<file path="src/rtl/pixel_reader_pkg.sv">
// Types and constants shared by the pixel reader, its output FIFO and the
// pixel-memory writer (word layout and address field positions).
package pixel_reader_pkg;

  typedef enum logic [1:0] {
    IDLE  = 2'd0,
    RUN   = 2'd1,
    DRAIN = 2'd2
  } state_t;

  typedef logic [47:0] pixel_t;

  localparam int R_LSB = 0;
  localparam int R_MSB = 15;
  localparam int G_LSB = 16;
  localparam int G_MSB = 31;
  localparam int B_LSB = 32;
  localparam int B_MSB = 47;

  localparam int ADDR_W       = 16;
  localparam int COORD_W      = 5;
  localparam int ADDR_COL_LSB = 0;
  localparam int ADDR_ROW_LSB = 5;

  typedef struct packed {
    pixel_t               data;
    logic [COORD_W-1:0]   row;
    logic [COORD_W-1:0]   col;
    logic                 last;
  } pix_entry_t;

  // Upper address bits stay zero; only row and col fields are populated.
  function automatic logic [ADDR_W-1:0] pixel_addr(input logic [COORD_W-1:0] row,
                                                   input logic [COORD_W-1:0] col);
    logic [ADDR_W-1:0] addr;
    addr = '0;
    addr[ADDR_ROW_LSB +: COORD_W] = row;
    addr[ADDR_COL_LSB +: COORD_W] = col;
    return addr;
  endfunction

endpackage

</file>
<file path="src/rtl/pixel_skid_fifo.sv">
// Two-entry FIFO between the pixel memory and the consumer; tolerates a push
// and a pop in the same cycle even when full.
module pixel_skid_fifo #(
  parameter int WIDTH = 8
) (
  input  logic             clk,
  input  logic             rst,
  input  logic             push,
  input  logic [WIDTH-1:0] push_data,
  input  logic             pop,
  output logic [WIDTH-1:0] head_data,
  output logic             not_empty,
  output logic [1:0]       count
);

  logic [WIDTH-1:0] mem [2];
  logic             wr_ptr;
  logic             rd_ptr;
  logic             do_push;
  logic             do_pop;

  assign do_pop  = pop && (count != 2'd0);
  assign do_push = push && ((count != 2'd2) || do_pop);

  always_ff @(posedge clk) begin
    if (!rst) begin
      mem[0] <= '0;
      mem[1] <= '0;
      wr_ptr <= 1'b0;
      rd_ptr <= 1'b0;
      count  <= 2'd0;
    end else begin
      if (do_push) begin
        mem[wr_ptr] <= push_data;
        wr_ptr      <= ~wr_ptr;
      end
      if (do_pop) begin
        rd_ptr <= ~rd_ptr;
      end
      count <= count + {1'b0, do_push} - {1'b0, do_pop};
    end
  end

  assign head_data = mem[rd_ptr];
  assign not_empty = (count != 2'd0);

endmodule

</file>
<file path="src/rtl/pixel_reader.sv">
// Streams one IMG_DIM x IMG_DIM frame from pixel memory in raster order onto a
// valid/ready interface, with a 1-cycle memory latency absorbed by a 2-entry FIFO.
module pixel_reader
  import pixel_reader_pkg::*;
#(
  parameter int IMG_DIM = 32
) (
  input  logic        clk,
  input  logic        rst,
  input  logic        start,
  output logic        busy,
  output logic        done,
  output logic [15:0] read_pixel_addr,
  output logic        read_pixel_signal,
  input  logic [47:0] read_pixel_data,
  output logic        pix_valid,
  input  logic        pix_ready,
  output logic [47:0] pix_data,
  output logic [4:0]  pix_row,
  output logic [4:0]  pix_col,
  output logic        pix_last
);

  localparam logic [COORD_W-1:0] MAX_COORD = COORD_W'(IMG_DIM - 1);

  state_t             state;
  state_t             state_nxt;
  logic [COORD_W-1:0] row_cnt;
  logic [COORD_W-1:0] col_cnt;
  logic [COORD_W-1:0] fl_row;
  logic [COORD_W-1:0] fl_col;
  logic               fl_last;
  logic               in_flight;
  logic [ADDR_W-1:0]  last_addr;
  logic               done_q;
  logic               issue;
  logic               issue_last;
  logic               fifo_pop;
  logic               fifo_valid;
  logic [1:0]         fifo_count;
  pix_entry_t         push_entry;
  pix_entry_t         head_entry;

  assign fifo_pop   = fifo_valid && pix_ready;
  assign issue_last = (row_cnt == MAX_COORD) && (col_cnt == MAX_COORD);
  // Counting this cycle's pop lets a read issue every cycle while the consumer keeps up.
  assign issue      = (state == RUN) &&
                      (({1'b0, fifo_count} + {2'b0, in_flight} - {2'b0, fifo_pop}) < 3'd2);

  always_ff @(posedge clk) begin
    if (!rst) begin
      state <= IDLE;
    end else begin
      state <= state_nxt;
    end
  end

  always_comb begin
    state_nxt = state;
    case (state)
      IDLE:    if (start) state_nxt = RUN;
      RUN:     if (issue && issue_last) state_nxt = DRAIN;
      DRAIN:   if (fifo_pop && head_entry.last) state_nxt = IDLE;
      default: state_nxt = IDLE;
    endcase
  end

  always_ff @(posedge clk) begin
    if (!rst) begin
      row_cnt   <= '0;
      col_cnt   <= '0;
      fl_row    <= '0;
      fl_col    <= '0;
      fl_last   <= 1'b0;
      in_flight <= 1'b0;
      last_addr <= '0;
      done_q    <= 1'b0;
    end else begin
      in_flight <= issue;
      done_q    <= (state == DRAIN) && (state_nxt == IDLE);
      if (issue) begin
        fl_row    <= row_cnt;
        fl_col    <= col_cnt;
        fl_last   <= issue_last;
        last_addr <= pixel_addr(row_cnt, col_cnt);
        if (col_cnt == MAX_COORD) begin
          col_cnt <= '0;
          row_cnt <= issue_last ? '0 : row_cnt + 1'b1;
        end else begin
          col_cnt <= col_cnt + 1'b1;
        end
      end
    end
  end

  always_comb begin
    busy              = (state != IDLE);
    done              = done_q;
    read_pixel_signal = issue || in_flight;
    read_pixel_addr   = issue ? pixel_addr(row_cnt, col_cnt) : last_addr;
  end

  assign push_entry = '{data: read_pixel_data, row: fl_row, col: fl_col, last: fl_last};

  pixel_skid_fifo #(
    .WIDTH($bits(pix_entry_t))
  ) u_fifo (
    .clk      (clk),
    .rst      (rst),
    .push     (in_flight),
    .push_data(push_entry),
    .pop      (fifo_pop),
    .head_data(head_entry),
    .not_empty(fifo_valid),
    .count    (fifo_count)
  );

  assign pix_valid = fifo_valid;
  assign pix_data  = head_entry.data;
  assign pix_row   = head_entry.row;
  assign pix_col   = head_entry.col;
  assign pix_last  = fifo_valid && head_entry.last;

endmodule

</file>
<file path="config.mk">
export PLATFORM = ihp-sg13g2
export DESIGN_NAME = pixel_reader
export DESIGN_NICKNAME = d
export VERILOG_FILES = /design/src/rtl/pixel_reader_pkg.sv /design/src/rtl/pixel_skid_fifo.sv /design/src/rtl/pixel_reader.sv
export SDC_FILE = /design/constraint.sdc
export NUM_CORES = 1
export LEC_CHECK = 0
export BUFFER_PORTS_ARGS = -buffer_cell sg13g2_buf_2
export CAP_MARGIN = 5
export CELL_PAD_IN_SITES_DETAIL_PLACEMENT = 0
export CELL_PAD_IN_SITES_GLOBAL_PLACEMENT = 1
export CORE_UTILIZATION = 51
export CTS_BUF_LIST = sg13g2_buf_2
export DETAILED_ROUTE_END_ITERATION = 12
export PLACE_DENSITY = 0.95
export SETUP_SLACK_MARGIN = 0.05
export SYNTH_ARGS = -nofsm -noshare
export SYNTH_HDL_FRONTEND = slang
export SYNTH_SLANG_ARGS = --single-unit
</file>
<file path="constraint.sdc">
create_clock -name clk -period 3.75 [get_ports clk]
set_input_delay 0.9375 -clock clk [delete_from_list [all_inputs] [get_ports clk]]
set_output_delay 0.9375 -clock clk [all_outputs]
set_load 0.05 [all_outputs]
</file>
# --- After elaboration in Yosys (flattened, before gate mapping) ---
# Memory sizes are Yosys's and may differ from the RTL's. A register that Yosys moved wholly into a read port is not among the register bits.
# Index checks and enable logic that the tools add are counted.
word_totals:
  ram_bits: 118
  elab_cells: 60
  regBits: 45
  memories: 1
  output_inout_bits: 79
  in_bits: 52
classes:
  mux: 16
  n_reduce_logical: 17
  n_bitwise: 2
  n_lt_le_gt_ge: 1
  n_eq_ne: 5
  n_addsub: 6
memory_table:
  columns: ["name", "depth", "word_bits", "read_ports", "rd_ports_with_merged_regs", "write_ports", "line", "text"]
  rows:
  - ["u_fifo.mem", 2, 59, 1, 1, 2, "pixel_skid_fifo.sv:16", "logic [WIDTH-1:0] mem [2];"]
ops:
  columns: ["cell", "count"]
  rows:
  - ["59-bit two-way mux", 1]
  - ["59-bit OR reduction", 1]
  - ["16-bit two-way mux", 1]
  - ["5-bit by 1-bit adder with 5-bit output (second input constant)", 2]
  - ["5-bit equality test (second input constant)", 2]
  - ["5-bit two-way mux", 2]
  - ["1-bit logical AND", 9]
  - ["1-bit two-way mux", 8]
  - ["2-bit two-way mux", 3]
  - ["2-bit case mux with 3 select lines", 1]
  - ["2-bit zero test", 2]
  - ["2-bit nonzero test", 2]
  - ["2-bit by 1-bit adder with 3-bit output", 1]
  - ["3-bit by 2-bit less-than comparator with 1-bit output (second input constant)", 1]
  - ["3-bit by 1-bit subtractor with 3-bit output", 1]
  - ["2-bit by 1-bit adder with 2-bit output", 1]
  - ["2-bit by 1-bit equality test with 1-bit output (second input constant)", 1]
  - ["2-bit equality test (second input constant)", 1]
  - ["1-bit logical OR", 2]
  - ["2-bit inequality test (second input constant)", 1]
  - ["1-bit inverter", 2]
  - ["2-bit AND reduction", 1]
  - ["2-bit by 1-bit subtractor with 2-bit output", 1]

# --- Longest topological paths before layout ---
# Gate-level depths: netlist of the first run.
depth:
  depth_word: 10
  ltp_mapped: 9
  mapped_depth_nobuf: 4

# --- Hierarchy ---
# From an unflattened synthesis of the first run, not the netlist that was laid out.
unflattened:
  hier_cells: 858
  hier_area_um2: 13941.8
modules_own_cells:
  columns: ["module", "area_per_inst_um2", "seq_area_each_um2", "cells_each", "instances"]
  rows:
  - ["pixel_skid_fifo", 10494.5, 6025.6, 675, 1]
  - ["pixel_reader", 3447.3, 2008.5, 183, 1]

# --- Worst setup path after synthesis of the first run ---
# Ideal clock, no wire load.
synth_timing:
  path_kind: "input to output"
  from: "input pix_ready"
  to: "output read_pixel_addr[3]"
  slack_ns: 1.194
  t_arrival_ns: 1.618
  cell_stages: 6
  required_time_ns: 2.812
  cell_sequence: "buf_8 -> a21oi_1 -> buf_4 -> buf_4 -> o21ai_1 -> nand2_1"
synth_between:
  elab_chain_cells: 5
synth_lines:
  columns: ["element", "line", "text"]
  rows:
  - ["from (decl)", "pixel_reader.sv:17", "input logic pix_ready,"]
  - ["1-bit logical AND", "pixel_reader.sv:44", "assign fifo_pop = fifo_valid && pix_ready;"]
  - ["3-bit by 1-bit subtractor with 3-bit output", "pixel_reader.sv:48", "(({1'b0, fifo_count} + {2'b0, in_flight} - {2'b0, fifo_pop}) < 3'd2);"]
  - ["3-bit by 2-bit less-than comparator with 1-bit output", "pixel_reader.sv:48", null]
  - ["1-bit logical AND", "pixel_reader.sv:47", "assign issue = (state == RUN) &&"]
  - ["16-bit two-way mux", null, null]
  - ["to (decl)", "pixel_reader.sv:13", "output logic [15:0] read_pixel_addr,"]
# Every way passes these cells.

# --- Worst setup path in the final report of the first run ---
layout_timing:
  from: "input pix_ready"
  to: "output read_pixel_addr[9]"
# Same word-level chain as after synthesis.

==> results.md, run 1 <==
- Final Core Density: 0.615
- I/O pin count: 131
- Die Span Y: 204 um
- Setup-failing EPs final: 0
- CP Launch Type: input port
- Fraction of the yosys area taken by sequential cells: 0.551
- Biggest area contributors in the synthesized netlist: sg13g2_dfrbpq_1 (55%), sg13g2_o21ai_1 (8.8%), sg13g2_mux2_1 (8.7%)
- Run status: finished with violations
- Final number of hold-violating endpoints: 0
- Cells after Synth: 820
- Tightest Pin Transition: 0.323 ns
- Routability-driven placement congestion ratio: 0.503
- Most numerous cell types in the synthesized netlist: sg13g2_dfrbpq_1 (164), sg13g2_o21ai_1 (142), sg13g2_and2_1 (75), sg13g2_nand2_1 (72), sg13g2_mux2_1 (70)
- DRT iter0 DRCs: 251
- Worst-path clk slew: 0.06 ns
- IO Port Bufs: 130
- Placeable Area: 28000 sq um
- Post-CTS setup buffer count: 0
- Wirelength per Cell: 22.6 um
- Flip-flop cell with the highest count after synthesis: sg13g2_dfrbpq_1
- Total area of multi-input combinational cells: 5340 sq um
- Number of nets with antenna violations after detailed routing: 0
- Post-CTS sizing: 0
- RSZ-0062 raised after global routing: no
- Area occupied by registers: 8030 sq um
- # Taps: 0
- Number of synthesized register bits: 164
- Critical path capture point type: output port
- Total inserted antenna cells: 0
- Relative max-transition margin: 0.871
- Clk buf depth: 3
- Detailed Route WL: 26.7 mm
- CTS tree: done
- Top cell type's share of synthesized area: 0.551
- Syn avg cell area: 17.8 sq um
- Class of the tightest hold or removal check: reg2reg
- Min Clock Period, post-route: 2.88 ns
- Effective utilization at floorplan: 0.520
- Leakage power figure: 749 nW
- Pin count of the biggest net entering global routing: 17
- Crit path kind: in2out
- DRC errors left: 0
- Number of antenna violations at the first check in global routing: 0
- Violations in the final reports: fanout limit
- Post-Route Hold Slack: 0.284 ns
- Pins over their slew limit: 0
- Post-Synthesis Cell Area: 14600 sq um
- Cell row count: 44
- Biggest fanout along the worst timing path: 8
- Number of max-fanout violations in the final report: 1
- Max-capacitance violation count: 0
- Cell taking the most area after synthesis: sg13g2_dfrbpq_1
- Count of unique library cells instantiated by Yosys: 30
- Most frequent cell after synthesis: sg13g2_dfrbpq_1
- Total design power: 3.30 mW
- Number of buffers added by the clock tree synthesis step: 49
- CTS sink count: 164
- Design area: 17200 sq um
- Overall global routing resource usage: 0.0860
- Critical path arrival: 1.95 ns
- Vias in the first global route: 6725
- Final cycle utilization of the critical path: 0.769
- Clock latency of the later-clocked register in the worst-skew pair: 0.44 ns
- Length of the first detailed-routing pass in iterations: 4
- Crit path required time: 2.81 ns
- Total power divided by cell area: 192 nW/um^2
- Die width: 204 um
- Full die area: 41700 sq um
- Final global-route overflow total: 0
- Detailed-placement wirelength estimate: 20.7 mm
- Fmax achieved: 0.347 GHz
- Vias per Instance: 5.39
- Maximum level of the CTS H-tree: 5
- Layout area overhead: 18.1%
- CTS Hold Bufs: 0
- Count of synthesis-stage warnings from yosys: 1
- Fraction of final layout cells sized beyond drive strength 1: 0.156
- IR Drop Worst-Case VDD: 1.90 mV
- Worst Clk Skew: 0.0145 ns
- Fill cell total of the finished layout: 1471
- Clock Tree Root: sg13g2_buf_2
- Post-Route Setup TNS: 0 ns
- Net count reported at finish: 1231
- Via count: 6361
- DP Area: 16800 sq um
- Global-route wire length before repair: 42.5 mm
[where the power goes]
part | switching, mW | total, mW | internal [mW]
Sequential | 0.00978 | 2.40 | 2.39
Clock | 0.406 | 0.667 | 0.261
Combinational | 0.165 | 0.230 | 0.0649
[through the flow]
step           setup WS [ns]  instances
5_1_grt                0.763       1181
2_1_floorplan           1.19        983
6_report               0.866       1181
4_1_cts                0.858       1181
3_3_place_gp           0.942       1128
3_5_place_dp           0.859       1128
[per-layer routing]
| layer | vias to the layer above | track usage | wire (um) |
|---|---|---|---|
| Metal2 | 2820 | 0.216 | 14500 |
| Metal4 | 0 | 0.000534 | 388 |
| Metal3 | 83 | 0.136 | 11800 |
| Metal5 | - | 0 | 0 |
| Metal1 | 3458 | - | - |
[flip-flops by register name, summed over array words and instances (netlist names), named ones only]
| register | count |
|---|---|
| u_fifo.mem | 118 |
| last_addr | 16 |
| col_cnt | 5 |
| fl_col | 5 |
| fl_row | 5 |
| row_cnt | 5 |
| state | 2 |
| u_fifo.count | 2 |
| done | 1 |
| fl_last | 1 |
| in_flight | 1 |
| u_fifo.rd_ptr | 1 |
| u_fifo.wr_ptr | 1 |
[cell families (layout without fill, tap and decap cells)]
family | count (synthesis) | in the layout | share of synthesized area
flip-flops | 164 | 164 | 0.551
multiplexers | 70 | 70 | 0.0871
AND/OR/NAND/NOR | 269 | 269 | 0.168
buffers and inverters | 140 | 338 | 0.0824
XOR/XNOR | 3 | 3 | 0.00299
AO/OA/AOI/OAI | 173 | 173 | 0.108
other | 1 | 164 | 0.000498
[critical path, stage by stage]
cell	delay, ns
sg13g2_buf_2	0.10
sg13g2_a21o_1	0.16
sg13g2_buf_1	0.17
sg13g2_buf_1	0.18
sg13g2_nand3_1	0.19
sg13g2_nand2_1	0.07
sg13g2_buf_2	0.15
[layout by cell type (no fill, tap or decap)]
cell / Yosys / layout
sg13g2_buf_2: 11 / 180
sg13g2_dfrbpq_1: 164 / 164
sg13g2_tiehi: 1 / 164
sg13g2_o21ai_1: 142 / 142
sg13g2_buf_1: 46 / 90
sg13g2_and2_1: 75 / 75
sg13g2_nand2_1: 72 / 72
sg13g2_mux2_1: 70 / 70
sg13g2_inv_1: 62 / 66
sg13g2_nand4_1: 63 / 63
sg13g2_a21oi_1: 28 / 28
sg13g2_nand3_1: 16 / 16
sg13g2_nor2_1: 16 / 16
sg13g2_and3_1: 8 / 8
sg13g2_nor3_1: 6 / 6
sg13g2_nand2b_1: 3 / 3
sg13g2_nor2b_1: 2 / 2
sg13g2_a21o_1: 2 / 2
sg13g2_or2_1: 2 / 2
sg13g2_inv_2: 2 / 2
sg13g2_xor2_1: 2 / 2
sg13g2_and4_1: 2 / 2
sg13g2_nand3b_1: 2 / 2
sg13g2_nand2_2: 1 / 1
sg13g2_a21oi_2: 1 / 1
sg13g2_xnor2_1: 1 / 1
sg13g2_nor4_1: 1 / 1
[worst paths after layout]
check	cells after the start	slack [ns]	from	end
setup / recovery	7	0.87	pix_ready	read_pixel_addr[9]
hold / removal	1	0.28	last_addr[10]$_SDFF_PN0_	last_addr[10]$_SDFF_PN0_
setup reg to reg	8	2.03	u_fifo.count[0]$_SDFF_PN0_	u_fifo.mem[0][25]$_SDFFCE_PN0P_
hold reg to reg	1	0.28	last_addr[10]$_SDFF_PN0_	last_addr[10]$_SDFF_PN0_
[final cells by class]
cell class / instances / share of cell area
clock buffers: 49 / 0.0258
clock inverters: 4 / 0.00126
inverters: 64 / 0.0204
multi-input cells: 515 / 0.310
flip-flops and latches: 164 / 0.466
tie cells: 164 / 0.0691
repair buffers: 221 / 0.107
(Power assumes the default switching activity.)
==> run 2, diff against run 1 <==
--- a/config.mk
+++ b/config.mk
@@ -9,10 +9,10 @@
 export CAP_MARGIN = 5
 export CELL_PAD_IN_SITES_DETAIL_PLACEMENT = 0
 export CELL_PAD_IN_SITES_GLOBAL_PLACEMENT = 1
-export CORE_UTILIZATION = 51
+export CORE_UTILIZATION = 47
 export CTS_BUF_LIST = sg13g2_buf_2
 export DETAILED_ROUTE_END_ITERATION = 12
-export PLACE_DENSITY = 0.95
+export PLACE_DENSITY = 0.88
 export SETUP_SLACK_MARGIN = 0.05
 export SYNTH_ARGS = -nofsm -noshare
 export SYNTH_HDL_FRONTEND = slang
==> constraint.sdc (replaced) <==
create_clock -name clk -period 2.8 [get_ports clk]
set_input_delay 0.7 -clock clk [delete_from_list [all_inputs] [get_ports clk]]
set_output_delay 0.7 -clock clk [all_outputs]
set_load 0.05 [all_outputs]
==> run 2 against run 1 <==
  * The run still ends with fanout limit unresolved
  * Global-route usage down 0.41 points
  * Critical path depth is the same
  * Die area up 7.0%
  * Largest power group unchanged
==> results.md, run 2 (same netlist as run 1, synthesis figures left out) <==
- Run status: finished with violations
- Violations in the final reports: fanout limit
- Setup slack of the critical path after layout: 0.333 ns
- Area occupied by registers: 8030 sq um
- Effective utilization at floorplan: 0.477
- Internal Dissipation: 3.64 mW
- DP Area: 16800 sq um
- Clock Tree Root: sg13g2_buf_2
- Detailed-placement wirelength estimate: 21.0 mm
- Die width: 211 um
- Worst reg2reg startpoint: u_fifo.count[0]$_SDFF_PN0_
- Max reg flops: 118
- Fraction of final layout cells sized beyond drive strength 1: 0.156
- Total design power: 4.42 mW
- Commonest non-fill, non-tap cells in the layout: sg13g2_buf_2 (180), sg13g2_dfrbpq_1 (164), sg13g2_tiehi (164), sg13g2_o21ai_1 (142), sg13g2_buf_1 (96)
- CTS Hold Bufs: 0
- Overall global routing resource usage: 0.0819
- Via count: 6310
- Share of total power in the clock network: 0.203
- Worst setup slack for register-to-register paths: 1.21 ns
- Worst setup timing slack at the placement stage: 0.458 ns
- Pin count of the biggest net entering global routing: 17
- Clk buf depth: 3
- RSZ-0062 raised after global routing: no
- Net Sw Power: 0.781 mW
- Worst Clk Skew: 0.0128 ns
- CTS sink count: 164
- Net count reported at finish: 1239
- Full die area: 44600 sq um
- Total power divided by cell area: 256 nW/um^2
- Length of the first detailed-routing pass in iterations: 5
- Most frequent standard cell in the layout excluding fill and tap cells: sg13g2_buf_2
- Fill cell total of the finished layout: 1722
- Critical path capture point type: output port
- Final number of hold-violating endpoints: 0
- Number of antenna violations at the first check in global routing: 0
- Number of placed instances with taps included: 1136
- Total inserted antenna cells: 0
- IO Port Bufs: 130
- Tightest Pin Transition: 0.338 ns
- IR Drop Worst-Case VDD: 2.27 mV
- Relative max-transition margin: 0.865
- Layout area overhead: 18.6%
- Number of nets with antenna violations after detailed routing: 0
- Leakage power figure: 893 nW
- Clock latency of the later-clocked register in the worst-skew pair: 0.43 ns
- Most flop-heavy register: u_fifo.mem
- DRC errors left: 0
- Vias per Instance: 5.31
- Critical path arrival: 1.77 ns
- Biggest fanout along the worst timing path: 8
- Design area: 17300 sq um
- Min Clock Period, post-route: 2.47 ns
- Maximum level of the CTS H-tree: 5
- CTS tree: done
- Number of max-fanout violations in the final report: 1
- Vias in the first global route: 6719
- Crit path required time: 2.10 ns
- I/O pin count: 131
- Wirelength per Cell: 22.6 um
- Max-capacitance violation count: 0
- Routability-driven placement congestion ratio: 0.500
- Proportion of total power due to net switching: 0.177
- Post-CTS setup buffer count: 0
- Worst-path clk slew: 0.07 ns
- Total area of multi-input combinational cells: 5340 sq um
- # Taps: 0
- Number of buffers added by the clock tree synthesis step: 49
- Crit path kind: reg2out
- Global-route wire length before repair: 43.2 mm
- Die Span Y: 211 um
- Part of the power in combinational logic: 0.070
- Final global-route overflow total: 0
- Worst setup path start: u_fifo.count[1]$_SDFF_PN0_
- Class of the tightest hold or removal check: reg2reg
- DRT iter0 DRCs: 302
- Detailed Route WL: 26.9 mm
- Final cycle utilization of the critical path: 0.881
- Non-filler instance count after layout: 1189
- Biggest registers after layout: u_fifo.mem: 118 flops, last_addr: 16 flops
- CP Launch Type: flip-flop
- Fmax achieved: 0.405 GHz
- Placeable Area: 30500 sq um
- Post-CTS sizing: 0
- Cell row count: 46
- HP Start: last_addr[14]$_SDFF_PN0_
- Pins over their slew limit: 0
- Setup-failing EPs final: 0
- Part of the power in registers: 0.727
- Post-Route Setup TNS: 0 ns
[run 2: cell count changes in the layout (fill, tap and decap cells not counted)]
cell,delta
sg13g2_buf_4,+2
sg13g2_buf_1,+6
[run 2: final timing paths]
| path | cells past startpoint | endpoint |
|---|---|---|
| worst max register to register | 6 | u_fifo.mem[1][10]$_SDFFCE_PN0P_ |
| worst min register to register | 1 | last_addr[14]$_SDFF_PN0_ |
| worst min-delay path | 1 | last_addr[14]$_SDFF_PN0_ |
| worst max-delay path | 7 | read_pixel_addr[6] |
[run 2: per-stage QoR]
step	hold WS [ns]	utilization
floorplan	0.258	-
global placement	0.268	0.551
detailed placement	0.268	0.551
CTS	0.291	0.566
global route	0.299	0.566
finish	0.286	0.566
[run 2: layer usage]
layer	global-route usage	up-vias	routed length (um)
Metal1	-	3479	-
Metal2	0.205	2747	14400
Metal3	0.130	84	12000
Metal4	0.000695	0	510
Metal5	0	-	0
[run 2: final cells by class]
type / count / share of cell area
sequential: 164 / 0.464
inverter: 64 / 0.0203
clock inverter: 4 / 0.00126
multi-input combinational: 515 / 0.309
tie: 164 / 0.0688
clock buffer: 49 / 0.0257
timing repair buffer: 229 / 0.111
[run 2: power by group through the flow]
| stage | logic [mW] | clock network [mW] | registers (mW) |
|---|---|---|---|
| detailed placement | 0.308 | 0 | 3.27 |
| finish | 0.310 | 0.897 | 3.22 |
| floorplan | 0.216 | 0 | 3.27 |
| CTS | 0.310 | 0.923 | 3.21 |
| global placement | 0.306 | 0 | 3.27 |
| global route | 0.345 | 1.03 | 3.21 |
[run 2: worst max-delay path, cell delays in order (launching register included)]
cell and delay [ns]:
sg13g2_dfrbpq_1 0.20, sg13g2_buf_1 0.17, sg13g2_o21ai_1 0.10, sg13g2_a21oi_1 0.30
sg13g2_buf_1 0.25, sg13g2_o21ai_1 0.11, sg13g2_nand2_1 0.06, sg13g2_buf_2 0.15
